Note: the PDK is modified. The flow below ran on IHP SG13G2 with a modified .lib file, in which the cells' delays, pin capacitances and power were randomly rescaled. The results are therefore not those of the original IHP SG13G2. The other PDK files (.lef, .gds, wire RC) are unchanged.

**src/rtl/clock_divider_bank.sv**
```systemverilog
// Bank of run-time programmable 50%-duty integer clock dividers.
// Divisor changes land only on period boundaries; odd divisors use a negedge flop.
module clock_divider_bank #(
  parameter int NUM_CH      = 4,
  parameter int DIV_W       = 8,
  parameter int DEFAULT_DIV = 5,
  localparam int CH_W = (NUM_CH > 1) ? $clog2(NUM_CH) : 1
) (
  input  logic              clk_in,
  input  logic              reset_n,
  input  logic [NUM_CH-1:0] enable,
  input  logic              div_wr,
  input  logic [CH_W-1:0]   div_ch,
  input  logic [DIV_W-1:0]  div_val,
  output logic              div_ack,
  output logic              div_err,
  input  logic              sync_restart,
  output logic [NUM_CH-1:0] pending,
  output logic [NUM_CH-1:0] clk_out,
  output logic [NUM_CH-1:0] tick
);

  typedef logic [DIV_W-1:0] div_t;

  localparam div_t DEF = div_t'(DEFAULT_DIV);
  localparam div_t ONE = div_t'(1);

  div_t d_act_q  [NUM_CH];
  div_t d_act_d  [NUM_CH];
  div_t d_pend_q [NUM_CH];
  div_t d_pend_d [NUM_CH];
  div_t cnt_q    [NUM_CH];
  div_t cnt_d    [NUM_CH];
  div_t nd       [NUM_CH];

  logic [NUM_CH-1:0] pend_q, pend_d;
  logic [NUM_CH-1:0] p_q, p_d;
  logic [NUM_CH-1:0] n_q;
  logic [NUM_CH-1:0] odd_q, odd_d;
  logic [NUM_CH-1:0] tick_q, tick_d;
  logic [NUM_CH-1:0] last, wrap, idle_app;
  logic              ack_q, ack_d;
  logic              err_q, err_d;
  logic              wr_ok;

  always_comb begin
    wr_ok = div_wr && (div_val > ONE)
            && (int'(div_ch) < NUM_CH);
    ack_d = wr_ok;
    err_d = div_wr && !wr_ok;
    for (int i = 0; i < NUM_CH; i++) begin
      d_act_d[i]  = d_act_q[i];
      d_pend_d[i] = d_pend_q[i];
      cnt_d[i]    = cnt_q[i];
      pend_d[i]   = pend_q[i];
      p_d[i]      = p_q[i];
      odd_d[i]    = odd_q[i];
      tick_d[i]   = 1'b0;
      nd[i]       = pend_q[i] ? d_pend_q[i]
                              : d_act_q[i];
      last[i]     = cnt_q[i] == (d_act_q[i] - ONE);
      wrap[i]     = enable[i]
                    && (last[i] || sync_restart);
      idle_app[i] = !enable[i] && last[i]
                    && pend_q[i];
      if (wrap[i]) begin
        d_act_d[i] = nd[i];
        pend_d[i]  = 1'b0;
        cnt_d[i]   = '0;
        p_d[i]     = 1'b1;
        odd_d[i]   = nd[i][0];
        tick_d[i]  = 1'b1;
      end else if (idle_app[i]) begin
        // Idle channels park at D-1 so the next enable wraps at once.
        d_act_d[i] = nd[i];
        pend_d[i]  = 1'b0;
        cnt_d[i]   = nd[i] - ONE;
      end else if (!last[i]) begin
        cnt_d[i] = cnt_q[i] + ONE;
        if (cnt_d[i] == (d_act_q[i] >> 1))
          p_d[i] = 1'b0;
      end
      if (wr_ok && (int'(div_ch) == i)) begin
        d_pend_d[i] = div_val;
        pend_d[i]   = 1'b1;
      end
    end
  end

  always_ff @(posedge clk_in or negedge reset_n) begin
    if (!reset_n) begin
      for (int i = 0; i < NUM_CH; i++) begin
        d_act_q[i]  <= DEF;
        d_pend_q[i] <= DEF;
        cnt_q[i]    <= DEF - ONE;
      end
      pend_q <= '0;
      p_q    <= '0;
      odd_q  <= '0;
      tick_q <= '0;
      ack_q  <= 1'b0;
      err_q  <= 1'b0;
    end else begin
      for (int i = 0; i < NUM_CH; i++) begin
        d_act_q[i]  <= d_act_d[i];
        d_pend_q[i] <= d_pend_d[i];
        cnt_q[i]    <= cnt_d[i];
      end
      pend_q <= pend_d;
      p_q    <= p_d;
      odd_q  <= odd_d;
      tick_q <= tick_d;
      ack_q  <= ack_d;
      err_q  <= err_d;
    end
  end

  // Half-cycle extension of the high phase for odd divisors.
  always_ff @(negedge clk_in or negedge reset_n) begin
    if (!reset_n) n_q <= '0;
    else          n_q <= p_q;
  end

  assign clk_out = p_q | (n_q & odd_q);
  assign tick    = tick_q;
  assign pending = pend_q;
  assign div_ack = ack_q;
  assign div_err = err_q;

endmodule

```
**config.mk**
```make
export PLATFORM = ihp-sg13g2
export DESIGN_NAME = clock_divider_bank
export DESIGN_NICKNAME = d
export VERILOG_FILES = /design/src/rtl/clock_divider_bank.sv
export SDC_FILE = /design/constraint.sdc
export NUM_CORES = 1
export LEC_CHECK = 0
export ABC_AREA = 1
export BUFFER_PORTS_ARGS = -buffer_cell sg13g2_buf_2
export CAP_MARGIN = 20
export CORE_ASPECT_RATIO = 1.5
export CORE_UTILIZATION = 40
export DETAILED_ROUTE_END_ITERATION = 12
export HOLD_SLACK_MARGIN = 0.1
export LIB_FILES = /design/modified/sg13g2_stdcell_typ_1p20V_25C.lib
export PLACE_DENSITY = 0.65
export SLEW_MARGIN = 20
export SYNTH_ARGS = -nofsm -noshare
export SYNTH_HDL_FRONTEND = slang
export SYNTH_SLANG_ARGS = --single-unit
export TNS_END_PERCENT = 50
```
**constraint.sdc**
```tcl
create_clock -name clk_in -period 1.9 [get_ports clk_in]
set_input_delay 0.475 -clock clk_in [delete_from_list [all_inputs] [get_ports clk_in]]
set_output_delay 0.475 -clock clk_in [all_outputs]
set_load 0.03 [all_outputs]
```
**ihp-sg13g2_excerpts/config.mk**
```make
# Some lines of ihp-sg13g2/config.mk
# A value set with ?= is a default, which the design's own settings replace.
export DONT_USE_CELLS += \
sg13g2_lgcp_1 \
sg13g2_sighold \
sg13g2_slgcp_1 \
sg13g2_dfrbp_2
export IO_PLACER_V ?= Metal2
export IO_PLACER_H ?= Metal3
export MIN_ROUTING_LAYER    ?= Metal2
export MAX_ROUTING_LAYER    ?= Metal5
```
**ihp-sg13g2_excerpts/tech.lef**
```lef
# Some lines of ihp-sg13g2/lef/sg13g2_tech.lef
LAYER Metal2
  TYPE ROUTING ;
  DIRECTION VERTICAL ;
  PITCH 0.48 ;
  WIDTH 0.20 ;
END Metal2
LAYER Metal3
  TYPE ROUTING ;
  DIRECTION HORIZONTAL ;
  PITCH 0.42 ;
  WIDTH 0.20 ;
END Metal3
LAYER Metal4
  TYPE ROUTING ;
  DIRECTION VERTICAL ;
  PITCH 0.48 ;
  WIDTH 0.20 ;
END Metal4
LAYER Metal5
  TYPE ROUTING ;
  DIRECTION HORIZONTAL ;
  PITCH 0.42 ;
  WIDTH 0.20 ;
END Metal5
# Some lines of ihp-sg13g2/lef/sg13g2_stdcell.lef
SITE CoreSite
  CLASS CORE ;
  SIZE 0.48 BY 3.78 ;
END CoreSite
```
**ihp-sg13g2_excerpts/setRC.tcl**
```tcl
# Some lines of ihp-sg13g2/setRC.tcl
# Resistance in kohm and capacitance in pF, per um of wire. Final timing uses extracted values instead.
set_layer_rc -layer Metal2 -resistance 2.53519E-03 -capacitance 1.69121E-04
set_layer_rc -layer Metal3 -resistance 1.54329E-03 -capacitance 1.82832E-04
set_layer_rc -layer Metal4 -resistance 6.31424E-04 -capacitance 1.66454E-04
set_layer_rc -layer Metal5 -resistance 6.84051E-04 -capacitance 8.57431E-05
set_wire_rc -signal -resistance 2.07259E-03 -capacitance 1.73072E-04
set_wire_rc -clock -resistance 2.48603E-03 -capacitance 1.44812E-04
```
**ihp-sg13g2_excerpts/modified/cells.lib**
```liberty
/* modified .lib: these are not the original PDK's values */
/* Excerpt of the modified library that the flow read. It holds, for a selection of cell families,
   the type with the most instances after synthesis of run 1. The tables are samples, cut to their
   first index points. Other cells, attributes and tables are omitted. */
/* /design/modified/sg13g2_stdcell_typ_1p20V_25C.lib (modified) */
library (sg13g2_stdcell_typ_1p20V_25C) {
  delay_model : table_lookup;
  capacitive_load_unit (1,pf);
  leakage_power_unit : "1pW";
  time_unit : "1ns";
  voltage_unit : "1V";
  input_threshold_pct_fall : 50;
  input_threshold_pct_rise : 50;
  nom_voltage : 1.2;
  output_threshold_pct_fall : 50;
  output_threshold_pct_rise : 50;
  slew_lower_threshold_pct_fall : 20;
  slew_lower_threshold_pct_rise : 20;
  slew_upper_threshold_pct_fall : 80;
  slew_upper_threshold_pct_rise : 80;
  power_lut_template (POWER_7x7ds1) {
    variable_1 : input_transition_time;
    variable_2 : total_output_net_capacitance;
  }
  lu_table_template (TIMING_DELAY_7x7ds1) {
    variable_1 : input_net_transition;
    variable_2 : total_output_net_capacitance;
  }
  power_lut_template (passive_POWER_7x1ds1) {
    variable_1 : input_transition_time;
  }
  cell (sg13g2_a21oi_1) {
    area : 9.072;
    cell_leakage_power : 211.782;
    pin (Y) {
      direction : "output";
      function : "!((A1*A2)+B1)";
      timing () {
        related_pin : "A1";
        timing_sense : negative_unate;
        timing_type : combinational;
        cell_rise (TIMING_DELAY_7x7ds1) {
          index_1 ("0.0186, 0.0966");
          index_2 ("0.001, 0.0234");
          values ( \
            "0.0431574, 0.164407", \
            "0.066836, 0.194269" \
          );
        }
      }
    }
    pin (A1) {
      direction : "input";
      capacitance : 0.00262211;
      rise_capacitance : 0.00259775;
      fall_capacitance : 0.00264647;
    }
    pin (A2) {
      direction : "input";
      capacitance : 0.00265306;
      rise_capacitance : 0.00269336;
      fall_capacitance : 0.00261275;
    }
    pin (B1) {
      direction : "input";
      capacitance : 0.00250411;
      rise_capacitance : 0.00256546;
      fall_capacitance : 0.00244278;
    }
  }
  cell (sg13g2_and2_1) {
    area : 9.072;
    cell_leakage_power : 235.313;
    pin (X) {
      direction : "output";
      function : "(A*B)";
      timing () {
        related_pin : "A";
        timing_sense : positive_unate;
        timing_type : combinational;
        cell_rise (TIMING_DELAY_7x7ds1) {
          index_1 ("0.0186, 0.0966, 0.174");
          index_2 ("0.001, 0.0234, 0.039");
          values ( \
            "0.0543639, 0.110767, 0.146604", \
            "0.0807595, 0.137961, 0.173735", \
            "0.098081, 0.15596, 0.191919" \
          );
        }
      }
    }
    pin (A) {
      direction : "input";
      capacitance : 0.00213575;
      rise_capacitance : 0.00213727;
      fall_capacitance : 0.00213422;
    }
    pin (B) {
      direction : "input";
      capacitance : 0.00213034;
      rise_capacitance : 0.00217518;
      fall_capacitance : 0.0020855;
    }
  }
  cell (sg13g2_buf_1) {
    area : 7.2576;
    cell_leakage_power : 135.69;
    pin (X) {
      direction : "output";
      function : "A";
      timing () {
        related_pin : "A";
        timing_sense : positive_unate;
        timing_type : combinational;
        cell_rise (TIMING_DELAY_7x7ds1) {
          index_1 ("0.0186, 0.0966, 0.174");
          index_2 ("0.001, 0.0234, 0.039");
          values ( \
            "0.0501979, 0.116468, 0.16048", \
            "0.083804, 0.15072, 0.194804", \
            "0.104826, 0.172487, 0.216486" \
          );
        }
      }
    }
    pin (A) {
      direction : "input";
      capacitance : 0.00230866;
      rise_capacitance : 0.00233858;
      fall_capacitance : 0.00227873;
    }
  }
  cell (sg13g2_dfrbpq_1) {
    area : 48.9888;
    cell_leakage_power : 1204.82;
    pin (Q) {
      direction : "output";
      function : "IQ";
      timing () {
        related_pin : "CLK";
        timing_sense : non_unate;
        timing_type : rising_edge;
        cell_rise (TIMING_DELAY_7x7ds1) {
          index_1 ("0.0186, 0.0966, 0.174");
          index_2 ("0.001, 0.0234");
          values ( \
            "0.137555, 0.194969", \
            "0.170617, 0.228538", \
            "0.193206, 0.25102" \
          );
        }
      }
    }
    pin (CLK) {
      direction : "input";
      capacitance : 0.00229883;
      rise_capacitance : 0.00246456;
      fall_capacitance : 0.00210549;
      internal_power () {
        rise_power (passive_POWER_7x1ds1) {
          index_1 ("0.0186, 0.0966");
          values ( \
            "0.0115991, 0.0111935" \
          );
        }
      }
    }
    pin (D) {
      direction : "input";
      capacitance : 0.00117828;
      rise_capacitance : 0.00116991;
      fall_capacitance : 0.00118667;
    }
    pin (RESET_B) {
      direction : "input";
      capacitance : 0.00422193;
      rise_capacitance : 0.00423017;
      fall_capacitance : 0.00421506;
    }
    ff (IQ,IQN) {
      clear : "RESET_B'";
      clocked_on : "CLK";
      next_state : "D";
    }
  }
  cell (sg13g2_inv_1) {
    area : 5.4432;
    cell_leakage_power : 74.9738;
    pin (Y) {
      direction : "output";
      function : "!(A)";
      timing () {
        related_pin : "A";
        timing_sense : negative_unate;
        timing_type : combinational;
        cell_rise (TIMING_DELAY_7x7ds1) {
          index_1 ("0.0186, 0.0966");
          index_2 ("0.001, 0.0234");
          values ( \
            "0.0180969, 0.0747093", \
            "0.0350534, 0.112094" \
          );
        }
      }
    }
    pin (A) {
      direction : "input";
      capacitance : 0.0028101;
      rise_capacitance : 0.00286082;
      fall_capacitance : 0.0027594;
    }
  }
  cell (sg13g2_nand2_1) {
    area : 7.2576;
    cell_leakage_power : 146.242;
    pin (Y) {
      direction : "output";
      function : "!(A*B)";
      timing () {
        related_pin : "A";
        timing_sense : negative_unate;
        timing_type : combinational;
        cell_rise (TIMING_DELAY_7x7ds1) {
          index_1 ("0.0186, 0.0966");
          index_2 ("0.001, 0.0234, 0.039");
          values ( \
            "0.0215821, 0.0825173, 0.123591", \
            "0.0415203, 0.123037, 0.165576" \
          );
        }
      }
      internal_power () {
        related_pin : "B";
        rise_power (POWER_7x7ds1) {
          index_1 ("0.0186, 0.0966, 0.174");
          index_2 ("0.001, 0.0234, 0.039");
          values ( \
            "0.00163043, 0.00175375, 0.00173312", \
            "0.00150292, 0.00163996, 0.00164431", \
            "0.00160016, 0.00158842, 0.00161944" \
          );
        }
      }
    }
    pin (A) {
      direction : "input";
      capacitance : 0.00274163;
      rise_capacitance : 0.00278126;
      fall_capacitance : 0.00270201;
    }
    pin (B) {
      direction : "input";
      capacitance : 0.00282921;
      rise_capacitance : 0.00294123;
      fall_capacitance : 0.00271719;
    }
  }
  cell (sg13g2_nor2_1) {
    area : 7.2576;
    cell_leakage_power : 180.773;
    pin (Y) {
      direction : "output";
      function : "!(A+B)";
      timing () {
        related_pin : "A";
        timing_sense : negative_unate;
        timing_type : combinational;
        cell_rise (TIMING_DELAY_7x7ds1) {
          index_1 ("0.0186, 0.0966, 0.174");
          index_2 ("0.001, 0.0234");
          values ( \
            "0.0436258, 0.179834", \
            "0.068235, 0.212202", \
            "0.0816067, 0.240444" \
          );
        }
      }
      internal_power () {
        related_pin : "B";
        rise_power (POWER_7x7ds1) {
          index_1 ("0.0186, 0.0966, 0.174");
          index_2 ("0.001, 0.0234, 0.039");
          values ( \
            "0.0013741, 0.00163111, 0.00163265", \
            "0.00132278, 0.0014753, 0.00149715", \
            "0.00141757, 0.00146169, 0.0014734" \
          );
        }
      }
    }
    pin (A) {
      direction : "input";
      capacitance : 0.0022197;
      rise_capacitance : 0.00219889;
      fall_capacitance : 0.0022405;
    }
    pin (B) {
      direction : "input";
      capacitance : 0.00213091;
      rise_capacitance : 0.00218472;
      fall_capacitance : 0.0020771;
    }
  }
  cell (sg13g2_o21ai_1) {
    area : 9.072;
    cell_leakage_power : 268.477;
    pin (Y) {
      direction : "output";
      function : "!((A1+A2)*B1)";
      timing () {
        related_pin : "A1";
        timing_sense : negative_unate;
        timing_type : combinational;
        cell_rise (TIMING_DELAY_7x7ds1) {
          index_1 ("0.0186, 0.0966, 0.174");
          index_2 ("0.001, 0.0234");
          values ( \
            "0.0701836, 0.234808", \
            "0.100116, 0.268834", \
            "0.119578, 0.297953" \
          );
        }
      }
    }
    pin (A1) {
      direction : "input";
      capacitance : 0.00374242;
      rise_capacitance : 0.00384524;
      fall_capacitance : 0.0036396;
    }
    pin (A2) {
      direction : "input";
      capacitance : 0.00370807;
      rise_capacitance : 0.00391557;
      fall_capacitance : 0.00350056;
    }
    pin (B1) {
      direction : "input";
      capacitance : 0.00356269;
      rise_capacitance : 0.00366258;
      fall_capacitance : 0.0034628;
    }
  }
  cell (sg13g2_or2_1) {
    area : 9.072;
    cell_leakage_power : 242.428;
    pin (X) {
      direction : "output";
      function : "(A+B)";
      timing () {
        related_pin : "A";
        timing_sense : positive_unate;
        timing_type : combinational;
        cell_rise (TIMING_DELAY_7x7ds1) {
          index_1 ("0.0186, 0.0966, 0.174");
          index_2 ("0.001, 0.0234, 0.039");
          values ( \
            "0.0670764, 0.145586, 0.197271", \
            "0.111301, 0.190433, 0.242182", \
            "0.139821, 0.219988, 0.271688" \
          );
        }
      }
    }
    pin (A) {
      direction : "input";
      capacitance : 0.00209844;
      rise_capacitance : 0.00209041;
      fall_capacitance : 0.00210646;
    }
    pin (B) {
      direction : "input";
      capacitance : 0.00195255;
      rise_capacitance : 0.00199662;
      fall_capacitance : 0.00190848;
    }
  }
  cell (sg13g2_xnor2_1) {
    area : 14.5152;
    cell_leakage_power : 231.773;
    pin (Y) {
      direction : "output";
      function : "!(A^B)";
      timing () {
        related_pin : "A";
        timing_sense : non_unate;
        timing_type : combinational;
        cell_rise (TIMING_DELAY_7x7ds1) {
          index_1 ("0.0186, 0.0966, 0.174");
          index_2 ("0.001, 0.0234, 0.039");
          values ( \
            "0.070171, 0.240475, 0.356488", \
            "0.1057, 0.281972, 0.398454", \
            "0.127771, 0.317813, 0.435301" \
          );
        }
      }
    }
    pin (A) {
      direction : "input";
      capacitance : 0.00607153;
      rise_capacitance : 0.00610738;
      fall_capacitance : 0.00603569;
    }
    pin (B) {
      direction : "input";
      capacitance : 0.00549537;
      rise_capacitance : 0.00551838;
      fall_capacitance : 0.00547237;
    }
  }
}
```
# results with the modified .lib
# Use of the excerpt's cells after synthesis of run 1
synth_cells_by_type:
  columns: ["cell_type", "n", "area_um2"]
  rows:
  - ["nand2_1", 346, 2511.1]
  - ["dfrbpq_1", 118, 5780.7]
  - ["nor2_1", 97, 704.0]
  - ["inv_1", 94, 511.7]
  - ["a21oi_1", 71, 644.1]
  - ["o21ai_1", 63, 571.5]
  - ["xnor2_1", 48, 696.7]
  - ["buf_1", 19, 137.9]
  - ["and2_1", 9, 81.6]
  - ["or2_1", 1, 9.1]
  - ["other types (20)", 244, 2576.4]
  - ["all cells", 1110, 14224.9]

# results with the modified .lib
==> results of run 1 <==
cell type report:
type,instances,share of cell area
clock buffers,56,0.09566
clock inverters,7,0.002344
inverters,105,0.03784
multi-input cells,847,0.4553
flip-flops and latches,118,0.3556
repair buffers,101,0.05324
worst max-delay path by stage:
stage	slack, ns	end	cells after the start	startpoint
4_1_cts	-0.29	clk_out[3]	2	n_q[3]
5_1_grt	-0.33	clk_out[3]	2	n_q[3]
2_1_floorplan	0.18	clk_out[0]	1	n_q[0]
3_3_place_gp	0.10	clk_out[3]	2	n_q[3]
6_report	-0.25	clk_out[3]	2	n_q[3]
3_5_place_dp	0.11	clk_out[3]	2	n_q[3]
power groups by stage:
stage                clock [W]  sequential, W  combinational [W]
floorplan           0.00000918        0.00432            0.00127
global placement    0.00000918        0.00442            0.00158
detailed placement  0.00000918        0.00442            0.00162
CTS                    0.00328        0.00440            0.00164
global route           0.00342        0.00445            0.00190
finish                 0.00326        0.00440            0.00164
critical path, stage by stage (launching register included):
cell      delay (ns)
dfrbpq_1        0.14
a21o_1          0.12
buf_8           0.09
cells by family after synthesis:
group,Yosys count
compound gates,144
buf+inv,145
simple gates,643
flops,118
xor+xnor,60
flip-flops by register name (all words and copies together) (netlist names):
register and cells:
odd_q 4, d_act_q 32, pending 4, n_q 4, cnt_q 32, p_q 4
div_ack 1, d_pend_q 32, div_err 1, tick 4
repair_timing:
| item | 4_1_cts | 5_1_grt |
|---|---|---|
| hold endpoints to repair | 0 | 0 |
| gates cloned | 0 | 0 |
| gates resized for setup | 8 | 0 |
| setup buffers | 0 | 3 |
| endpoints found under the setup margin | 4 | 13 |
| hold buffers | 0 | 0 |
through the flow:
stage          power, W  worst slack [ns]  hold WS (ns)  TNS, ns
2_1_floorplan  0.005598            0.1849        0.2355        0
3_3_place_gp   0.006009            0.1009        0.2471        0
3_5_place_dp   0.006046            0.1072        0.2550        0
4_1_cts        0.009313           -0.2933        0.2610   -1.078
5_1_grt        0.009761           -0.3300        0.2683   -1.232
6_report       0.009290           -0.2546        0.2577  -0.9676
synth_stat cells (3+ instances only):
cell      instances  area [um2]
a21o_1            4       50.80
nor2b_1          11       99.79
inv_2             8       58.06
inv_4             3       32.66
nor2_2           13       141.5
nand4_1          12       130.6
o21ai_1          63       571.5
a21oi_1          71       644.1
nor3_2            6       97.98
a21oi_2           6       87.09
nand3_1         101       916.3
nor4_1            4       43.55
buf_8             3       70.76
and2_1            9       81.65
inv_1            94       511.7
buf_2             6       54.43
xnor2_1          48       696.7
nor3_1           11       99.79
buf_4            11       159.7
nand2_1         346        2511
nor2_1           97       704.0
nand2b_1         11       99.79
xor2_1           12       174.2
nand2_2          19       206.8
dfrbpq_1        118        5781
buf_1            19       137.9
layer usage:
metal / up-vias / wire [um] / GRT usage
Metal5: - / 22 / 0
Metal3: 133 / 10350 / 0.1008
Metal4: 2 / 954 / 0.001080
Metal1: 3883 / - / -
Metal2: 3282 / 16510 / 0.2178
==> out/metrics.yaml, run 1 <==
run_status:
  status: "finished, violations left"
  failed_checks: "fanout limit, setup timing"
floorplan:
  die_x_um: 189.0
  start_util: 0.4083
  io_pins: 32
  tapCellCount: 0
  dieHeight_um: 266.0
  core_um2: 34840
  die-area_um2: 50260
  num_rows: 60
grt:
  grt_use_total: 0.07624
  grt_max_degree: 17
  grt_pass1_vias: 7082
  grt_overflow: 0
  antenna_found_initial: 0
  grt_first_pass_wirelength_um: 44570
synth:
  yosys.area_share.simple: 0.3639
  synth_xor_area_frac: 0.06122
  synth_nets: 1128
  ys_seq_elements: 118
  synth_comb_area_leader: "simple AND/OR/NAND/NOR gates"
  synthMuxAreaShare: 0
  synth_area_um2: 14220
  synth_cells: 1110
  synth_cell_types: 30
  synth_compound_area_frac: 0.09515
  ys_seq_area_frac: 0.4064
  yosysWarnings: 1
  syn_avg_cell_area_um2: 12.82
  synth-main-ff-cell: "dfrbpq_1"
cells_and_area:
  nNetsFinal: 1244
  multi_input_area_um2: 7401
  final_util: 0.4666
  n_antenna_cell: 0
  final_cell_area_um2: 16260
  final_common_cell: "nand2_1"
  syn2layout_area_growth_pct: 14.27
  layout.filler_cells: 2164
  regArea_um2: 5781
  final_cell_mix: "nand2_1 (346), dfrbpq_1 (118), nand3_1 (101)"
  layoutNonFillerInstCount: 1234
  drive_gt1_frac: 0.1151
timing:
  layout_setup_ws_ns: -0.2546
  clock_skew_ns: 0.01382
  max_slew_margin: 0.8731
  slew_viol_final: 0
  rsz0062_at_grt: "true"
  finalSetupViolCount: 4
  worst_pin_slew_ns: 0.3182
  drv_fanout: 1
  final-hold-violation-count: 0
critical_path:
  cp-end-kind: "primary output"
  crit_required_ns: 1.42
  cp.arrival_ns: 1.68
  r2r_slack_ns: 0.21
  start_kind: "flip-flop"
  r2r_start: "d_act_q[25]"
  r2r-end: "cnt_q[24]"
  path_class: "flip-flop to primary output"
  ff2ff_path_depth: 13
  crit_path_max_fanout: 1
clock_tree:
  cts_buffer_depth: 3
  cts_buffers: 49
  clock-root-buffer: "buf_8"
  cts_tree: "built"
  htreeDepth: 5
  cts_sinks: 118
  clk_pin_slew_ns: 0.02
  insertion_delay_ns: 0.38
worst_hold_path:
  whs_path_depth: 2
  hp-start: "p_q[3]"
  hold_end: "p_q[3]"
  hold_path_class: "flip-flop to flip-flop"
place:
  gp_congestion: 0.4725
  place_area_um2: 14590
  dpl.cell_count: 1169
  dp_hpwl_um: 22070
  port_buffers: 31
power:
  p_int_w: 0.006961
  ir_drop_uv: 8694
  p_seq_frac: 0.473
  p_switching_w: 0.002327
  p_sw_frac: 0.2505
  pwr-share-clk: 0.351
  power_leakage_nw: 1661
  p_comb_frac: 0.176
  p_per_area_nw_per_um2: 571.5
drt:
  vias_per_cell: 5.916
  post_drt_wl_per_cell_um: 22.55
  drtAntennaViolNets: 0
  wl_um: 27830
  vias: 7300
  drtIter0Drc: 372
  drc: 0
  first_pass_iters: 4
run:
  cap_viol_max_count: 0
No activity file was read; power rests on OpenSTA's default activity.
==> run 2: changes to the inputs <==
==> constraint.sdc (replaced) <==
create_clock -name clk_in -period 2.8 [get_ports clk_in]
set_input_delay 0.7 -clock clk_in [delete_from_list [all_inputs] [get_ports clk_in]]
set_output_delay 0.7 -clock clk_in [all_outputs]
set_load 0.03 [all_outputs]
# results with the modified .lib
==> out/metrics.yaml, run 2 (same netlist as run 1, synthesis figures left out) <==
power:
  pwr-share-clk: 0.351  # about the same
  p_int_w: 0.004722  # -32%
  p_seq_frac: 0.474  # about the same
  p_per_area_nw_per_um2: 391.3  # -32%
  ir_drop_uv: 8267  # -4.9%
  p_comb_frac: 0.175  # about the same
  p_switching_w: 0.001579  # -32%
  power_leakage_nw: 1664  # +0.17%
  p_sw_frac: 0.2505  # about the same
run_status:
  failed_checks: "fanout limit, setup timing"
  status: "finished, violations left"
timing:
  clock_skew_ns: 0.01272  # -0.001101 ns
  final-hold-violation-count: 0  # unchanged
  finalSetupViolCount: 4  # unchanged
  layout_setup_ws_ns: -0.01688  # +0.2378 ns
  timing.hold.ws_ns: 0.2585  # +0.0008360 ns
  slew_viol_final: 0  # unchanged
  worst_pin_slew_ns: 0.3188  # +0.0005524 ns
  drv_fanout: 1  # unchanged
  max_slew_margin: 0.8729  # about the same
  tns_ns: -0.05551  # +0.9121 ns
  rsz0062_at_grt: "true"
cells_and_area:
  syn2layout_area_growth_pct: 13.24
  drive_gt1_frac: 0.1135  # -0.001586
  final_common_cell: "nand2_1"
  nNetsFinal: 1226  # -1.4%
  final_cell_mix: "nand2_1 (346), dfrbpq_1 (118), nand3_1 (101)"
  n_antenna_cell: 0  # unchanged
  reg_top3: "cnt_q x32, d_act_q x32, d_pend_q x32"
grt:
  antenna_found_initial: 0  # unchanged
  grt_first_pass_wirelength_um: 43440  # -2.5%
  grt_pass1_vias: 6924  # -2.2%
  grt_use_total: 0.07433  # -0.001910
  grt_overflow: 0  # unchanged
  grt_max_degree: 17  # unchanged
drt:
  drtIter0Drc: 416  # +12%
  wl_um: 27170  # -2.4%
  post_drt_wl_per_cell_um: 22.34  # -0.92%
  drc: 0  # unchanged
  vias_per_cell: 5.937  # +0.35%
  drtAntennaViolNets: 0  # unchanged
  first_pass_iters: 4  # unchanged
  vias: 7219  # -1.1%
place:
  gp_congestion: 0.4727  # about the same
  dp_hpwl_um: 21330  # -3.3%
  port_buffers: 31  # unchanged
floorplan:
  tapCellCount: 0  # unchanged
  die-area_um2: 50260  # unchanged
  core_um2: 34840  # unchanged
  start_util: 0.4083  # unchanged
  num_rows: 60  # unchanged
  dieHeight_um: 266.0  # unchanged
  io_pins: 32  # unchanged
  die_x_um: 189.0  # unchanged
critical_path:
  start_kind: "flip-flop"
  cp.arrival_ns: 2.12  # +0.44 ns
  crit_required_ns: 2.10  # +0.68 ns
  r2r_slack_ns: 0.91  # +0.70 ns
  path_class: "flip-flop to primary output"
  r2r_start: "d_act_q[1]"
  ff2ff_path_depth: 15  # +2
  crit_path_max_fanout: 1  # unchanged
  r2r-end: "d_act_q[5]"
  cp-end-kind: "primary output"
  endpoint: "clk_out[3]"
  crit_path_start: "n_q[3]"
clock_tree:
  clk_pin_slew_ns: 0.02  # about the same
  insertion_delay_ns: 0.38  # about the same
  cts_buffers: 49  # unchanged
  cts_setup_buffers: 0  # unchanged
  cts_tree: "built"
  htreeDepth: 5  # unchanged
  ctsHoldBuffers: 0  # unchanged
  clock-root-buffer: "buf_8"
  cts_buffer_depth: 3  # unchanged
  cts_sinks: 118  # unchanged
run:
  cap_viol_max_count: 0  # unchanged
worst_hold_path:
  hold_path_class: "flip-flop to flip-flop"
[run 2: area by class of cell]
type	instances	area, um2
clock inverters	6	32.66
multi-input cells	847	7401
clock buffers	57	1562
fillers	2182	18730
inverters	105	615.1
repair buffers	83	716.7
flip-flops and latches	118	5781
[run 2: worst min-delay path by stage]
stage	endpoint	startpoint	slack (ns)	depth (start not counted)
3_3_place_gp	d_pend_q[3]	d_pend_q[3]	0.25	2
4_1_cts	d_pend_q[3]	d_pend_q[3]	0.26	2
3_5_place_dp	d_pend_q[3]	d_pend_q[3]	0.25	2
6_report	d_pend_q[3]	d_pend_q[3]	0.26	2
2_1_floorplan	p_q[2]	p_q[2]	0.24	2
5_1_grt	d_pend_q[8]	d_pend_q[8]	0.27	2
[run 2: metrics by stage]
step / setup WS, ns / utilization / area, um2 / total power [W] / instances
CTS: -0.04078 / 0.4624 / 16110 / 0.006324 / 1216
global route: -0.07129 / 0.4624 / 16110 / 0.006620 / 1216
floorplan: 0.4099 / - / 14220 / 0.003799 / 1110
global placement: 0.3468 / 0.4151 / 14460 / 0.004074 / 1154
finish: -0.01688 / 0.4624 / 16110 / 0.006303 / 1216
detailed placement: 0.3454 / 0.4151 / 14460 / 0.004102 / 1154
[run 2: repair_timing]
item                       4_1_cts  5_1_grt
hold endpoints to repair         0        0
gates resized for setup          8        0
setup endpoints to repair        4        4
pin swaps                        0        0
[run 2: critical path, stage by stage, from the launching register on]
cell and delay, ns:
dfrbpq_1 0.14, a21o_1 0.11, buf_8 0.09
[run 2: metal layers]
metal / GRT usage / wire (um) / share of wire
Metal5: 0 / 17 / 0.00063
Metal4: 0 / 947 / 0.035
Metal2: 0.2129 / 16050 / 0.59
Metal3: 0.09862 / 10160 / 0.37
[run 2: power groups by stage]
stage          registers [W]  clock network (W)  logic (W)
2_1_floorplan        0.00293         0.00000623   0.000861
3_3_place_gp         0.00300         0.00000623    0.00106
3_5_place_dp         0.00301         0.00000623    0.00109
4_1_cts              0.00299            0.00223    0.00110
5_1_grt              0.00302            0.00232    0.00127
6_report             0.00299            0.00221    0.00110
